### src/rtl/dmem_sram_bridge.sv
// Data-side bridge from the memory stage to an SRAM-like bus: one transaction
// per request, completion held until the stage advances, and flushed accesses absorbed.
module dmem_sram_bridge #(
  parameter bit UNMAP_KSEG = 1'b1
) (
  input  logic        clk,
  input  logic        resetn,
  input  logic        m_valid,
  input  logic        m_wr,
  input  logic [1:0]  m_size,
  input  logic [31:0] m_addr,
  input  logic [31:0] m_wdata,
  input  logic        m_advance,
  input  logic        flush,
  output logic [31:0] rd,
  output logic        d_data_ok,
  output logic        data_req,
  output logic        data_wr,
  output logic [1:0]  data_size,
  output logic [31:0] data_addr,
  output logic [31:0] data_wdata,
  input  logic        data_addr_ok,
  input  logic [31:0] data_rdata,
  input  logic        data_data_ok
);

  // Handshake: data_req is held with stable fields until data_addr_ok is seen
  // in the same cycle; exactly one data_data_ok then closes the transaction.
  typedef enum logic [1:0] {S_IDLE, S_REQ, S_WAIT, S_DONE} state_t;

  state_t      r_state;
  state_t      w_state_nxt;
  logic        r_abort;
  logic        w_abort_nxt;
  logic        w_rd_load;
  logic        w_issue;
  logic [31:0] w_phys_addr;
  logic [31:0] r_rd;
  logic        r_wr;
  logic [1:0]  r_size;
  logic [31:0] r_addr;
  logic [31:0] r_wdata;

  // kseg0/kseg1 both fold onto the low 512 MB of physical space.
  assign w_phys_addr = (UNMAP_KSEG && (m_addr[31:30] == 2'b10))
                     ? {3'b000, m_addr[28:0]} : m_addr;

  assign w_issue = (r_state == S_IDLE) && m_valid && !flush;

  always_comb begin
    w_state_nxt = r_state;
    w_abort_nxt = r_abort;
    w_rd_load   = 1'b0;
    case (r_state)
      S_IDLE: begin
        if (w_issue) w_state_nxt = data_addr_ok ? S_WAIT : S_REQ;
      end
      S_REQ: begin
        // A flushed request is still carried through so the bus sees it once.
        if (flush)        w_abort_nxt = 1'b1;
        if (data_addr_ok) w_state_nxt = S_WAIT;
      end
      S_WAIT: begin
        if (data_data_ok) begin
          if (r_abort || flush) begin
            w_abort_nxt = 1'b0;
            w_state_nxt = S_IDLE;
          end else begin
            w_rd_load   = 1'b1;
            w_state_nxt = S_DONE;
          end
        end else if (flush) begin
          w_abort_nxt = 1'b1;
        end
      end
      S_DONE: begin
        if (m_advance || flush) w_state_nxt = S_IDLE;
      end
      default: w_state_nxt = S_IDLE;
    endcase
  end

  always_ff @(posedge clk or negedge resetn) begin
    if (!resetn) begin
      r_state <= S_IDLE;
      r_abort <= 1'b0;
      r_rd    <= 32'h0;
      r_wr    <= 1'b0;
      r_size  <= 2'b00;
      r_addr  <= 32'h0;
      r_wdata <= 32'h0;
    end else begin
      r_state <= w_state_nxt;
      r_abort <= w_abort_nxt;
      if (w_issue) begin
        r_wr    <= m_wr;
        r_size  <= m_size;
        r_addr  <= w_phys_addr;
        r_wdata <= m_wdata;
      end
      if (w_rd_load) r_rd <= data_rdata;
    end
  end

  always_comb begin
    data_req = w_issue || (r_state == S_REQ);
    if (r_state == S_IDLE) begin
      data_wr    = m_wr;
      data_size  = m_size;
      data_addr  = w_phys_addr;
      data_wdata = m_wdata;
    end else begin
      data_wr    = r_wr;
      data_size  = r_size;
      data_addr  = r_addr;
      data_wdata = r_wdata;
    end
  end

  assign d_data_ok = (r_state == S_DONE);
  assign rd        = r_rd;

endmodule

### config.mk
export PLATFORM = ihp-sg13g2
export DESIGN_NAME = dmem_sram_bridge
export DESIGN_NICKNAME = d
export VERILOG_FILES = /design/src/rtl/dmem_sram_bridge.sv
export SDC_FILE = /design/constraint.sdc
export NUM_CORES = 1
export LEC_CHECK = 0
export BUFFER_PORTS_ARGS = -buffer_cell sg13g2_buf_2
export CAP_MARGIN = 10
export CORE_ASPECT_RATIO = 0.75
export CORE_UTILIZATION = 50
export CTS_CLUSTER_SIZE = 5
export DETAILED_ROUTE_END_ITERATION = 12
export PLACE_DENSITY_LB_ADDON = 0.15
export SLEW_MARGIN = 20
export SYNTH_ARGS = -nofsm -noshare
export SYNTH_HDL_FRONTEND = slang
export SYNTH_SLANG_ARGS = --single-unit
### constraint.sdc
create_clock -name clk -period 1.5 [get_ports clk]
set_clock_uncertainty 0.05 [all_clocks]
set_input_delay 0.3 -clock clk [delete_from_list [all_inputs] [get_ports clk]]
set_output_delay 0.3 -clock clk [all_outputs]
set_load 0.01 [all_outputs]
### ihp-sg13g2_excerpts/config.mk
# Some lines of ihp-sg13g2/config.mk
# The design's config.mk overrides what is set with ?=.
export DONT_USE_CELLS += \
sg13g2_lgcp_1 \
sg13g2_sighold \
sg13g2_slgcp_1 \
sg13g2_dfrbp_2
export IO_PLACER_V ?= Metal2
export IO_PLACER_H ?= Metal3
export MIN_ROUTING_LAYER    ?= Metal2
export MAX_ROUTING_LAYER    ?= Metal5
### ihp-sg13g2_excerpts/tech.lef
# Some lines of ihp-sg13g2/lef/sg13g2_tech.lef
LAYER Metal2
  TYPE ROUTING ;
  DIRECTION VERTICAL ;
  PITCH 0.48 ;
  WIDTH 0.20 ;
END Metal2
LAYER Metal3
  TYPE ROUTING ;
  DIRECTION HORIZONTAL ;
  PITCH 0.42 ;
  WIDTH 0.20 ;
END Metal3
LAYER Metal4
  TYPE ROUTING ;
  DIRECTION VERTICAL ;
  PITCH 0.48 ;
  WIDTH 0.20 ;
END Metal4
LAYER Metal5
  TYPE ROUTING ;
  DIRECTION HORIZONTAL ;
  PITCH 0.42 ;
  WIDTH 0.20 ;
END Metal5
# Some lines of ihp-sg13g2/lef/sg13g2_stdcell.lef
SITE CoreSite
  CLASS CORE ;
  SIZE 0.48 BY 3.78 ;
END CoreSite
### ihp-sg13g2_excerpts/setRC.tcl
# Some lines of ihp-sg13g2/setRC.tcl
# Resistance in kohm and capacitance in pF, per um of wire. Final timing uses extracted values instead.
set_layer_rc -layer Metal2 -resistance 2.53519E-03 -capacitance 1.69121E-04
set_layer_rc -layer Metal3 -resistance 1.54329E-03 -capacitance 1.82832E-04
set_layer_rc -layer Metal4 -resistance 6.31424E-04 -capacitance 1.66454E-04
set_layer_rc -layer Metal5 -resistance 6.84051E-04 -capacitance 8.57431E-05
set_wire_rc -signal -resistance 2.07259E-03 -capacitance 1.73072E-04
set_wire_rc -clock -resistance 2.48603E-03 -capacitance 1.44812E-04
### ihp-sg13g2_excerpts/cells.lib
/* Excerpt of the cell library that the flow read, with its values unchanged. Cells: for some kinds
   of gate, the type with the most total area after synthesis (run 1). Some cells of the worst setup
   path after layout (run 1) are included. Some of that path's arcs have their delay table, with
   only the index points near the path's slews and loads. Where several tables fit an arc's edges,
   the slowest sets its delay; tables that set no delay on this path are left out. Other cells,
   attributes and tables are omitted. */
/* ihp-sg13g2/lib/sg13g2_stdcell_typ_1p20V_25C.lib */
library (sg13g2_stdcell_typ_1p20V_25C) {
  delay_model : table_lookup;
  capacitive_load_unit (1,pf);
  leakage_power_unit : "1pW";
  time_unit : "1ns";
  voltage_unit : "1V";
  nom_temperature : 25;
  nom_voltage : 1.2;
  operating_conditions (sg13g2_stdcell_typ_1p20V_25C) {
    process : 1;
    temperature : 25;
    voltage : 1.2;
  }
  lu_table_template (TIMING_DELAY_7x7ds1) {
    variable_1 : input_net_transition;
    variable_2 : total_output_net_capacitance;
  }
  cell (sg13g2_buf_16) {
    area : 45.36;
    cell_leakage_power : 1385.39;
    pin (X) {
      direction : "output";
      function : "A";
      max_capacitance : 4.8;
    }
    pin (A) {
      direction : "input";
      capacitance : 0.0170499;
    }
  }
  cell (sg13g2_buf_2) {
    area : 9.072;
    pin (X) {
      direction : "output";
      function : "A";
      max_capacitance : 0.6;
      timing () {
        related_pin : "A";
        timing_sense : positive_unate;
        timing_type : combinational;
        cell_rise (TIMING_DELAY_7x7ds1) {
          index_1 ("0.0186, 0.0966");
          index_2 ("0.001, 0.0468");
          values ( \
            "0.0560683, 0.126202", \
            "0.0935084, 0.164723" \
          );
        }
      }
    }
    pin (A) {
      direction : "input";
      capacitance : 0.00261926;
    }
  }
  cell (sg13g2_buf_4) {
    area : 14.5152;
    pin (X) {
      direction : "output";
      function : "A";
      max_capacitance : 1.2;
      timing () {
        related_pin : "A";
        timing_sense : positive_unate;
        timing_type : combinational;
        cell_fall (TIMING_DELAY_7x7ds1) {
          index_1 ("0.0186, 0.0966");
          index_2 ("0.001, 0.0936, 0.156");
          values ( \
            "0.0624446, 0.126646, 0.162059", \
            "0.0998451, 0.165055, 0.200625" \
          );
        }
      }
    }
    pin (A) {
      direction : "input";
      capacitance : 0.00370215;
    }
  }
  cell (sg13g2_buf_8) {
    area : 23.5872;
    pin (X) {
      direction : "output";
      function : "A";
      max_capacitance : 2.4;
      timing () {
        related_pin : "A";
        timing_sense : positive_unate;
        timing_type : combinational;
        cell_fall (TIMING_DELAY_7x7ds1) {
          index_1 ("0.0186, 0.0966");
          index_2 ("0.001, 0.1872, 0.312");
          values ( \
            "0.0630408, 0.128584, 0.164302", \
            "0.100198, 0.166951, 0.202729" \
          );
        }
      }
    }
    pin (A) {
      direction : "input";
      capacitance : 0.00856578;
    }
  }
  cell (sg13g2_dfrbpq_1) {
    area : 48.9888;
    cell_leakage_power : 510.516;
    pin (Q) {
      direction : "output";
      function : "IQ";
      max_capacitance : 0.3;
      timing () {
        related_pin : "CLK";
        timing_sense : non_unate;
        timing_type : rising_edge;
        cell_fall (TIMING_DELAY_7x7ds1) {
          index_1 ("0.0186, 0.0966");
          index_2 ("0.001, 0.0234, 0.039");
          values ( \
            "0.154285, 0.209118, 0.243731", \
            "0.191894, 0.246853, 0.281603" \
          );
        }
      }
    }
    pin (CLK) {
      direction : "input";
      capacitance : 0.00276968;
    }
    pin (D) {
      direction : "input";
      capacitance : 0.00141962;
    }
    pin (RESET_B) {
      direction : "input";
      capacitance : 0.00508666;
    }
    ff (IQ,IQN) {
      clear : "RESET_B'";
      clocked_on : "CLK";
      next_state : "D";
    }
  }
  cell (sg13g2_mux2_1) {
    area : 18.144;
    cell_leakage_power : 246.339;
    pin (X) {
      direction : "output";
      function : "(!S*A0)+(S*A1)";
      max_capacitance : 0.3;
      timing () {
        related_pin : "S";
        timing_sense : negative_unate;
        timing_type : combinational;
        when : "(A0 * !A1)";
        cell_rise (TIMING_DELAY_7x7ds1) {
          index_1 ("0.0186, 0.0966");
          index_2 ("0.001, 0.0234");
          values ( \
            "0.115562, 0.184804", \
            "0.148863, 0.218209" \
          );
        }
      }
    }
    pin (A0) {
      direction : "input";
      capacitance : 0.00278055;
    }
    pin (A1) {
      direction : "input";
      capacitance : 0.00288461;
    }
    pin (S) {
      direction : "input";
      capacitance : 0.00505031;
    }
  }
  cell (sg13g2_or2_2) {
    area : 10.8864;
    pin (X) {
      direction : "output";
      function : "(A+B)";
      max_capacitance : 0.6;
      timing () {
        related_pin : "A";
        timing_sense : positive_unate;
        timing_type : combinational;
        cell_fall (TIMING_DELAY_7x7ds1) {
          index_1 ("0.0186, 0.0966");
          index_2 ("0.001, 0.0468");
          values ( \
            "0.120569, 0.199018", \
            "0.151225, 0.230196" \
          );
        }
      }
    }
    pin (A) {
      direction : "input";
      capacitance : 0.00245609;
    }
    pin (B) {
      direction : "input";
      capacitance : 0.00228363;
    }
  }
}
# After elaboration in Yosys (flattened, before gate mapping)
# Index checks and enable logic that the tools add are counted.
# op_classes
n_eq_ne	9
reduce_logical	10
n_mux	19
# ops
op	n
32-bit two-way mux	3
2-bit two-way mux	7
2-bit case mux with 4 select lines	1
1-bit two-way mux	7
2-bit equality test, second input constant	3
2-bit != test, second input constant	3
4-bit AND reduction	1
1-bit logical OR	3
3-bit != test, second input constant	1
2-bit by 1-bit equality test with 1-bit output, second input constant	1
1-bit logical AND	2
2-bit zero test	1
2-bit by 1-bit != test with 1-bit output, second input constant	1
1-bit case mux with 2 select lines	1
2-bit AND reduction	1
2-bit nonzero test	1
1-bit zero test	1
# word_totals
out_inout_bits	101
word_cells	45
input_bits	106
ff_bits	102

# Logic depth before layout (Yosys ltp)
# Gate-level depths: netlist (run 1).
# logic_depth
depth_word	5
ltp_mapped	8
ltp_nobuf	3

# Worst setup path after synthesis (run 1)
# No wires, ideal clock.
# synth_path
path_type	input -> register
from	in flush
to	reg r_rd[10], in the netlist rd[10]
arrival_ns	1.038
required_ns	1.328
path_buffers	2
setup_slack_ns	0.290
setup_ns	0.122
stages	4
cell_sequence	buf_2 > nor4_2 > buf_8 > mux2_1
# synth_via
elab_chain_len	4
# synth_lines
element	line	text
start: declaration	14	input logic flush,
1-bit logical OR	65	if (r_abort || flush) begin
1-bit two-way mux	65	
1-bit two-way mux	64	if (data_data_ok) begin
1-bit two-way mux	54	case (r_state)
end signal: assignment	101	if (w_rd_load) r_rd <= data_rdata;
end: declaration	38	logic [31:0] r_rd;
# No other way between the ends.
# A chain may end at the register's enable or synchronous reset.

# Worst setup path after layout (run 1)
# layout_path
from	reg r_state[1]
to	out data_addr[11]
# layout_via
elab_chain_len	2
# layout_lines
element	line	text
start: declaration	31	state_t r_state;
start signal: assignment	93	r_state <= w_state_nxt;
2-bit zero test	107	if (r_state == S_IDLE) begin
32-bit two-way mux	107	
end: declaration	20	output logic [31:0] data_addr,
# No other way between the ends.

# Use of the excerpt's cells after synthesis (run 1)
# synth_cell_usage
cell_type	n	total_area_um2
dfrbpq_1	102	4996.9
mux2_1	163	2957.5
buf_16	3	136.1
buf_8	5	117.9
buf_4	6	87.1
buf_2	7	63.5
other types (15)	35	328.4
total	321	8687.3

# Cell delays on the worst setup path of the routed design (run 1)
# Extracted parasitics: loads include the wires, and delays are computed at the effective capacitance, not at the whole load.
# layout_path_start
path_type	register -> output
launch_clk_at_ns	0.2888
# layout_arcs
cell_type	arc	edges	wire_delay_in_ns	input_slew_ns	load_cap_pF	arc_delay_ns
dfrbpq_1	CLK -> Q	rise -> fall	0.0000	0.0290	0.0078	0.1760
or2_2	A -> X	fall -> fall	0.0001	0.0330	0.0263	0.1695
buf_8	A -> X	fall -> fall	0.0003	0.0670	0.0500	0.1029
buf_4	A -> X	fall -> fall	0.0016	0.0345	0.0488	0.1030
mux2_1	S -> X	fall -> rise	0.0007	0.0510	0.0064	0.1462
buf_2	A -> X	rise -> rise	0.0001	0.0447	0.0141	0.0886
# layout_path_end
arrival_ns	1.0779
required_ns	1.1500
setup_slack_ns	0.0721

==> flow_metrics.env, run 1 <==
export IMPL_final_nets=681
export IMPL_power_uw=12590
export IMPL_drive_above_1_share_pct=43.05
export IMPL_wl_per_cell_um=30.59
export IMPL_clk_latency_ns=0.29
export IMPL_cts_sinks=102
export IMPL_worstPathRequired_ns=1.15
export IMPL_wl_metal3_um=8345
export IMPL_cts_tree="done"
export IMPL_n_tap_cell=0
export IMPL_outcome="finished with violations"
export IMPL_clkTransAtPathRegs_ns=0.03
export IMPL_metal4_length_um=81
export IMPL_avgSynthCellArea_um2=27.06
export IMPL_post_place_ws_ns=0.1489
export IMPL_rows=29
export IMPL_critPathKind="reg2out"
export IMPL_die_width_um=187.2
export IMPL_tightest_slew_ns=0.2322
export IMPL_grt_pass1_wl_um=27210
export IMPL_core_area_um2=16630
export IMPL_timing_final_ws_setup_ns=0.07206
export IMPL_num_vias=3304
export IMPL_violations="max-fanout violations"
export IMPL_drt_pass1_iter_count=4
export IMPL_nFillCells=712
export IMPL_p_per_area_nw_per_um2=1096
export IMPL_p_switching_uw=2883
export IMPL_fmax_ghz=0.7003
export IMPL_metal4_usage_pct=0
export IMPL_startpoint_type="flop"
export IMPL_viasPerCell=5.667
export IMPL_hold_viol=0
export IMPL_synthesis_instances=321
export IMPL_drv_fanout=1
export IMPL_gp_congestion=0.5600
export IMPL_final_cells=583
export IMPL_synth_cell_type_count=21
export IMPL_hp_class="in2reg"
export IMPL_metal3_usage_pct=14.49
export IMPL_max_cap_violations=0
export IMPL_place_inst=556
export IMPL_pwr_share_seq_pct=47.3
export IMPL_power_frac_comb_pct=33.6
export IMPL_grt_max_degree=17
export IMPL_cts_made_buffers=17
export IMPL_cp_max_fo=8
export IMPL_final_common_cell="buf_2"
export IMPL_yosysWarningCount=1
export IMPL_die_h_um=149.2
export IMPL_yosysTopAreaCell="dfrbpq_1"
export IMPL_synthTopCellsByArea="dfrbpq_1 58%, mux2_1 34%, buf_16 1.6%"
export IMPL_antenna_found_initial=0
export IMPL_gr_total_overflow=0
export IMPL_dpl_hpwl_um=14550
export IMPL_final_cell_mix="216 x buf_2, 163 x mux2_1, 102 x dfrbpq_1"
export IMPL_ios=207
export IMPL_slew_headroom_pct=90.74
export IMPL_cp_arrival_ns=1.08
export IMPL_die_area_um2=27920
export IMPL_maxSlewViolCount=0
export IMPL_antenna_cells=0
export IMPL_htree_levels=4
export IMPL_setup_viol=0
export IMPL_drc=0
export IMPL_grt_use_metal2_pct=21.07
export IMPL_p_sw_share_pct=22.89
export IMPL_syn_to_final_growth_pct=32.21
export IMPL_power_leakage_uw=0.4264
export IMPL_ys_seq_elements=102
export IMPL_drt_metal2_wl_um=9406
export IMPL_drtIter0Drc=101
export IMPL_intPower_uw=9709
export IMPL_antenna_left=0
export IMPL_yosysSeqAreaShare_pct=57.52
export IMPL_mappedNetlistArea_um2=8687
export IMPL_grt_pass1_vias=3822
export IMPL_vdd_drop_max_mv=12.08
export IMPL_crit_path_end_kind="output pin"
export IMPL_fin_crit_ns=1.428
export IMPL_hold_slack_ns=0.1477
export IMPL_start_util_pct=52.25
export IMPL_p_clk_share_pct=19.1
export IMPL_grt_usage_pct=8.681
export IMPL_cts_root_buf="buf_8"
export IMPL_io_buffer_count=206
export IMPL_clock_path_buffers=2
export IMPL_yosysTopAreaCellShare_pct=57.52
export IMPL_post_route_period_util_pct=95.20
export IMPL_postCtsSetupBuffers=0
export IMPL_top_usage_layer="Metal2"
export IMPL_postCtsHoldBufs=0
export IMPL_routed_wl_um=17830
export IMPL_synth_nets=427
==> synthesized netlist by cell type <==
cell type  number
mux2_1        163
dfrbpq_1      102
o21ai_1        11
buf_2           7
buf_4           6
buf_8           5
buf_16          3
inv_1           3
nand2_1         3
nand2b_1        3
or2_1           3
a21oi_1         2
and2_1          2
a22oi_1         1
and4_1          1
buf_1           1
nand2_2         1
nand2b_2        1
nor2_1          1
nor4_2          1
or3_1           1
==> power groups by stage <==
stage,clock (uW),sequential [uW],combinational [uW]
4_1_cts,2450,5970,4180
2_1_floorplan,0,5950,2540
5_1_grt,2550,6070,4560
3_3_place_gp,0,5960,4030
6_report,2410,5960,4230
3_5_place_dp,0,5970,4100
==> sequential cells by signal, summed over array words and instances (netlist names) <==
| name | cells |
|---|---|
| r_size | 2 |
| rd | 32 |
| r_addr | 32 |
| r_wdata | 32 |
| r_abort | 1 |
| r_wr | 1 |
| r_state | 2 |
==> through the flow <==
step,area (um^2),setup TNS (ns),util (%)
floorplan,8687,0,-
global placement,10590,0,63.69
detailed placement,10590,0,63.69
CTS,11430,-0.01536,68.76
global route,11490,-0.001383,69.07
finish,11490,0,69.07
==> cell type report <==
class,instances,area [um^2],share of cell area (%)
multi-input cells,194,3264,28.42
repair buffers,257,2404,20.93
clock buffers,17,749.3,6.524
inverters,3,16.33,0.1422
flip-flops and latches,102,4997,43.51
clock inverters,10,54.43,0.4739
==> critical path, stage by stage, from the launching register on <==
cell      delay, ns
dfrbpq_1       0.18
or2_2          0.17
buf_8          0.10
buf_4          0.10
mux2_1         0.15
buf_2          0.09
==> metal layers <==
layer / share of wire, % / up-vias
Metal5: 0 / -
Metal4: 0.45 / 0
Metal3: 47 / 17
Metal2: 53 / 1537
Metal1: - / 1750
==> logic make-up after synthesis <==
logic type             after synthesis  share of synthesized area (%)
muxes                              163                          34.04
and+or+nand+nor                     17                          2.026
DFF                                102                          57.52
buffers and inverters               25                          4.929
AOI/OAI and AO/OA                   14                          1.482
==> path summary, 6_finish.rpt <==
kind | from | endpoint | depth (start not counted) | slack (ns)
max | r_state[1] | data_addr[11] | 5 | 0.07
min in group asynchronous | resetn | r_addr[24] | 1 | 0.23
max in group asynchronous | resetn | rd[20] | 3 | 0.77
max reg2reg | r_state[1] | rd[14] | 6 | 0.18
min reg2reg | r_addr[29] | r_addr[29] | 2 | 0.25
min | data_rdata[25] | rd[25] | 2 | 0.15
==> repair_timing <==
| item | 4_1_cts | 5_1_grt |
|---|---|---|
| pin swaps | 0 | 1 |
| gates resized for setup | 11 | 11 |
| setup endpoints to repair | 52 | 60 |
No activity file was read; power rests on OpenSTA's default activity.
==> inputs of run 2 (changes only) <==
==> constraint.sdc (replaced) <==
create_clock -name clk -period 1.5 [get_ports clk]
set_clock_uncertainty 0.05 [all_clocks]
set_input_delay 0.45 -clock clk [delete_from_list [all_inputs] [get_ports clk]]
set_output_delay 0.45 -clock clk [all_outputs]
set_load 0.01 [all_outputs]
==> flow_metrics.env, run 2 (synthesis results as in run 1) <==
export IMPL_die_width_um=187.2
export IMPL_grt_pass1_vias=3773
export IMPL_drt_metal2_wl_um=9426
export IMPL_grt_pass1_wl_um=26570
export IMPL_worstPathRequired_ns=1.00
export IMPL_clkTransAtPathRegs_ns=0.03
export IMPL_drtIter0Drc=96
export IMPL_postCtsHoldBufs=0
export IMPL_clk_latency_ns=0.29
export IMPL_max_cap_violations=0
export IMPL_io_buffer_count=206
export IMPL_path_cells="or2_2 > buf_4 > buf_2 > mux2_1 > buf_2"
export IMPL_rows=29
export IMPL_cts_root_buf="buf_8"
export IMPL_grt_usage_pct=8.487
export IMPL_critPathKind="reg2out"
export IMPL_final_common_cell="buf_2"
export IMPL_worstHoldStart="r_addr[31]"
export IMPL_dpl_hpwl_um=14410
export IMPL_cp_max_fo=6
export IMPL_pwr_share_seq_pct=45.8
export IMPL_gr_total_overflow=0
export IMPL_drc=0
export IMPL_p_per_area_nw_per_um2=1107
export IMPL_die_area_um2=27920
export IMPL_start_util_pct=52.25
export IMPL_core_area_um2=16630
export IMPL_final_cells=590
export IMPL_wl_per_cell_um=30.48
export IMPL_vdd_drop_max_mv=20.37
export IMPL_slew_headroom_pct=90.67
export IMPL_r2r_start="r_state[0]"
export IMPL_viasPerCell=5.602
export IMPL_fmax_ghz=0.6419
export IMPL_die_h_um=149.2
export IMPL_antenna_cells=0
export IMPL_p_sw_share_pct=22.65
export IMPL_cp_common_cell="buf_2"
export IMPL_post_route_period_util_pct=103.9
export IMPL_power_uw=13040
export IMPL_antenna_left=0
export IMPL_cts_sinks=102
export IMPL_cp_arrival_ns=1.06
export IMPL_cpPeakStageDelay_ns=0.18
export IMPL_post_route_util_pct=70.88
export IMPL_ios=207
export IMPL_timing_final_ws_setup_ns=-0.05791
export IMPL_hold_viol=0
export IMPL_violations="max-fanout violations, negative setup slack"
export IMPL_p_clk_share_pct=18.4
export IMPL_htree_levels=4
export IMPL_final_cell_mix="222 x buf_2, 163 x mux2_1, 102 x dfrbpq_1"
export IMPL_wl_metal3_um=8392
export IMPL_rsz0062_at_grt="true"
export IMPL_nFillCells=695
export IMPL_grt_max_degree=17
export IMPL_metal4_length_um=165
export IMPL_final_nets=688
export IMPL_p_switching_uw=2955
export IMPL_tightest_slew_ns=0.2340
export IMPL_cts_tree="done"
export IMPL_top_layer_used="Metal4"
export IMPL_drv_fanout=1
export IMPL_slowest_stage="dfrbpq_1"
export IMPL_n_tap_cell=0
export IMPL_drt_pass1_iter_count=4
export IMPL_power_leakage_uw=0.4189
export IMPL_routed_wl_um=17980
export IMPL_fin_crit_ns=1.558
export IMPL_outcome="finished with violations"
export IMPL_hp_class="reg2reg"
export IMPL_startpoint_type="flop"
export IMPL_power_frac_comb_pct=35.8
export IMPL_clock_path_buffers=2
export IMPL_cts_made_buffers=17
export IMPL_cp_startpoint="r_state[0]"
export IMPL_crit_path_end_kind="output pin"
export IMPL_intPower_uw=10090
export IMPL_maxSlewViolCount=0
export IMPL_place_inst=558
export IMPL_drive_above_1_share_pct=44.24
export IMPL_num_vias=3305
export IMPL_antenna_found_initial=0
export IMPL_finalSetupTns_ns=-2.856
export IMPL_setup_viol=67
export IMPL_syn_to_final_growth_pct=35.65
export IMPL_gp_congestion=0.5543
## run 2: final cells by class
| cell class | instances | area (um^2) | share of cell area, % |
|---|---|---|---|
| clock buffers | 17 | 749.3 | 6.359 |
| clock inverters | 10 | 54.43 | 0.4619 |
| repair buffers | 264 | 2703 | 22.94 |
| inverters | 3 | 16.33 | 0.1386 |
| flip-flops and latches | 102 | 4997 | 42.40 |
| multi-input cells | 194 | 3264 | 27.70 |
## run 2: what timing repair did
item	4_1_cts	5_1_grt
gates resized for setup	22	11
hold endpoints to repair	0	0
pin swaps	1	1
setup buffers	5	2
setup endpoints to repair	64	69
## run 2: final timing paths
| path | slack (ns) | to | depth (start not counted) |
|---|---|---|---|
| setup / recovery | -0.06 | data_addr[23] | 5 |
| min in group asynchronous | 0.37 | r_addr[24] | 1 |
| max in group asynchronous | 0.65 | r_size[1] | 3 |
| setup reg to reg | 0.31 | r_wdata[26] | 6 |
| hold reg to reg | 0.26 | r_addr[31] | 2 |
| hold / removal | 0.26 | r_addr[31] | 2 |
## run 2: layer usage
metal | vias to the layer above | track usage (%)
Metal1 | 1771 | -
Metal2 | 1502 | 20.37
Metal3 | 32 | 14.33
Metal4 | 0 | 0
Metal5 | - | 0
## run 2: power by group through the flow
stage | clock [uW] | combinational [uW] | sequential, uW
finish | 2400 | 4670 | 5970
global route | 2530 | 4990 | 6080
CTS | 2440 | 4450 | 5980
detailed placement | 0 | 4150 | 5990
global placement | 0 | 4090 | 5980
floorplan | 0 | 2540 | 5950
## run 2: stage by stage
| stage | cell area (um^2) | setup slack (ns) | hold slack (ns) |
|---|---|---|---|
| floorplan | 8687 | 0.1403 | 0.2196 |
| detailed placement | 10660 | 0.02778 | 0.2482 |
| global route | 11780 | -0.1325 | 0.2716 |
| global placement | 10660 | 0.04604 | 0.2324 |
| CTS | 11630 | -0.08482 | 0.2583 |
| finish | 11780 | -0.05791 | 0.2573 |
## run 2: worst max-delay path, delay by kind of cell, from the launching register on
family	cells	cell delay, ns
multiplexers	1	0.16
flip-flops	1	0.18
buffers and inverters	3	0.32
AND/OR/NAND/NOR	1	0.11
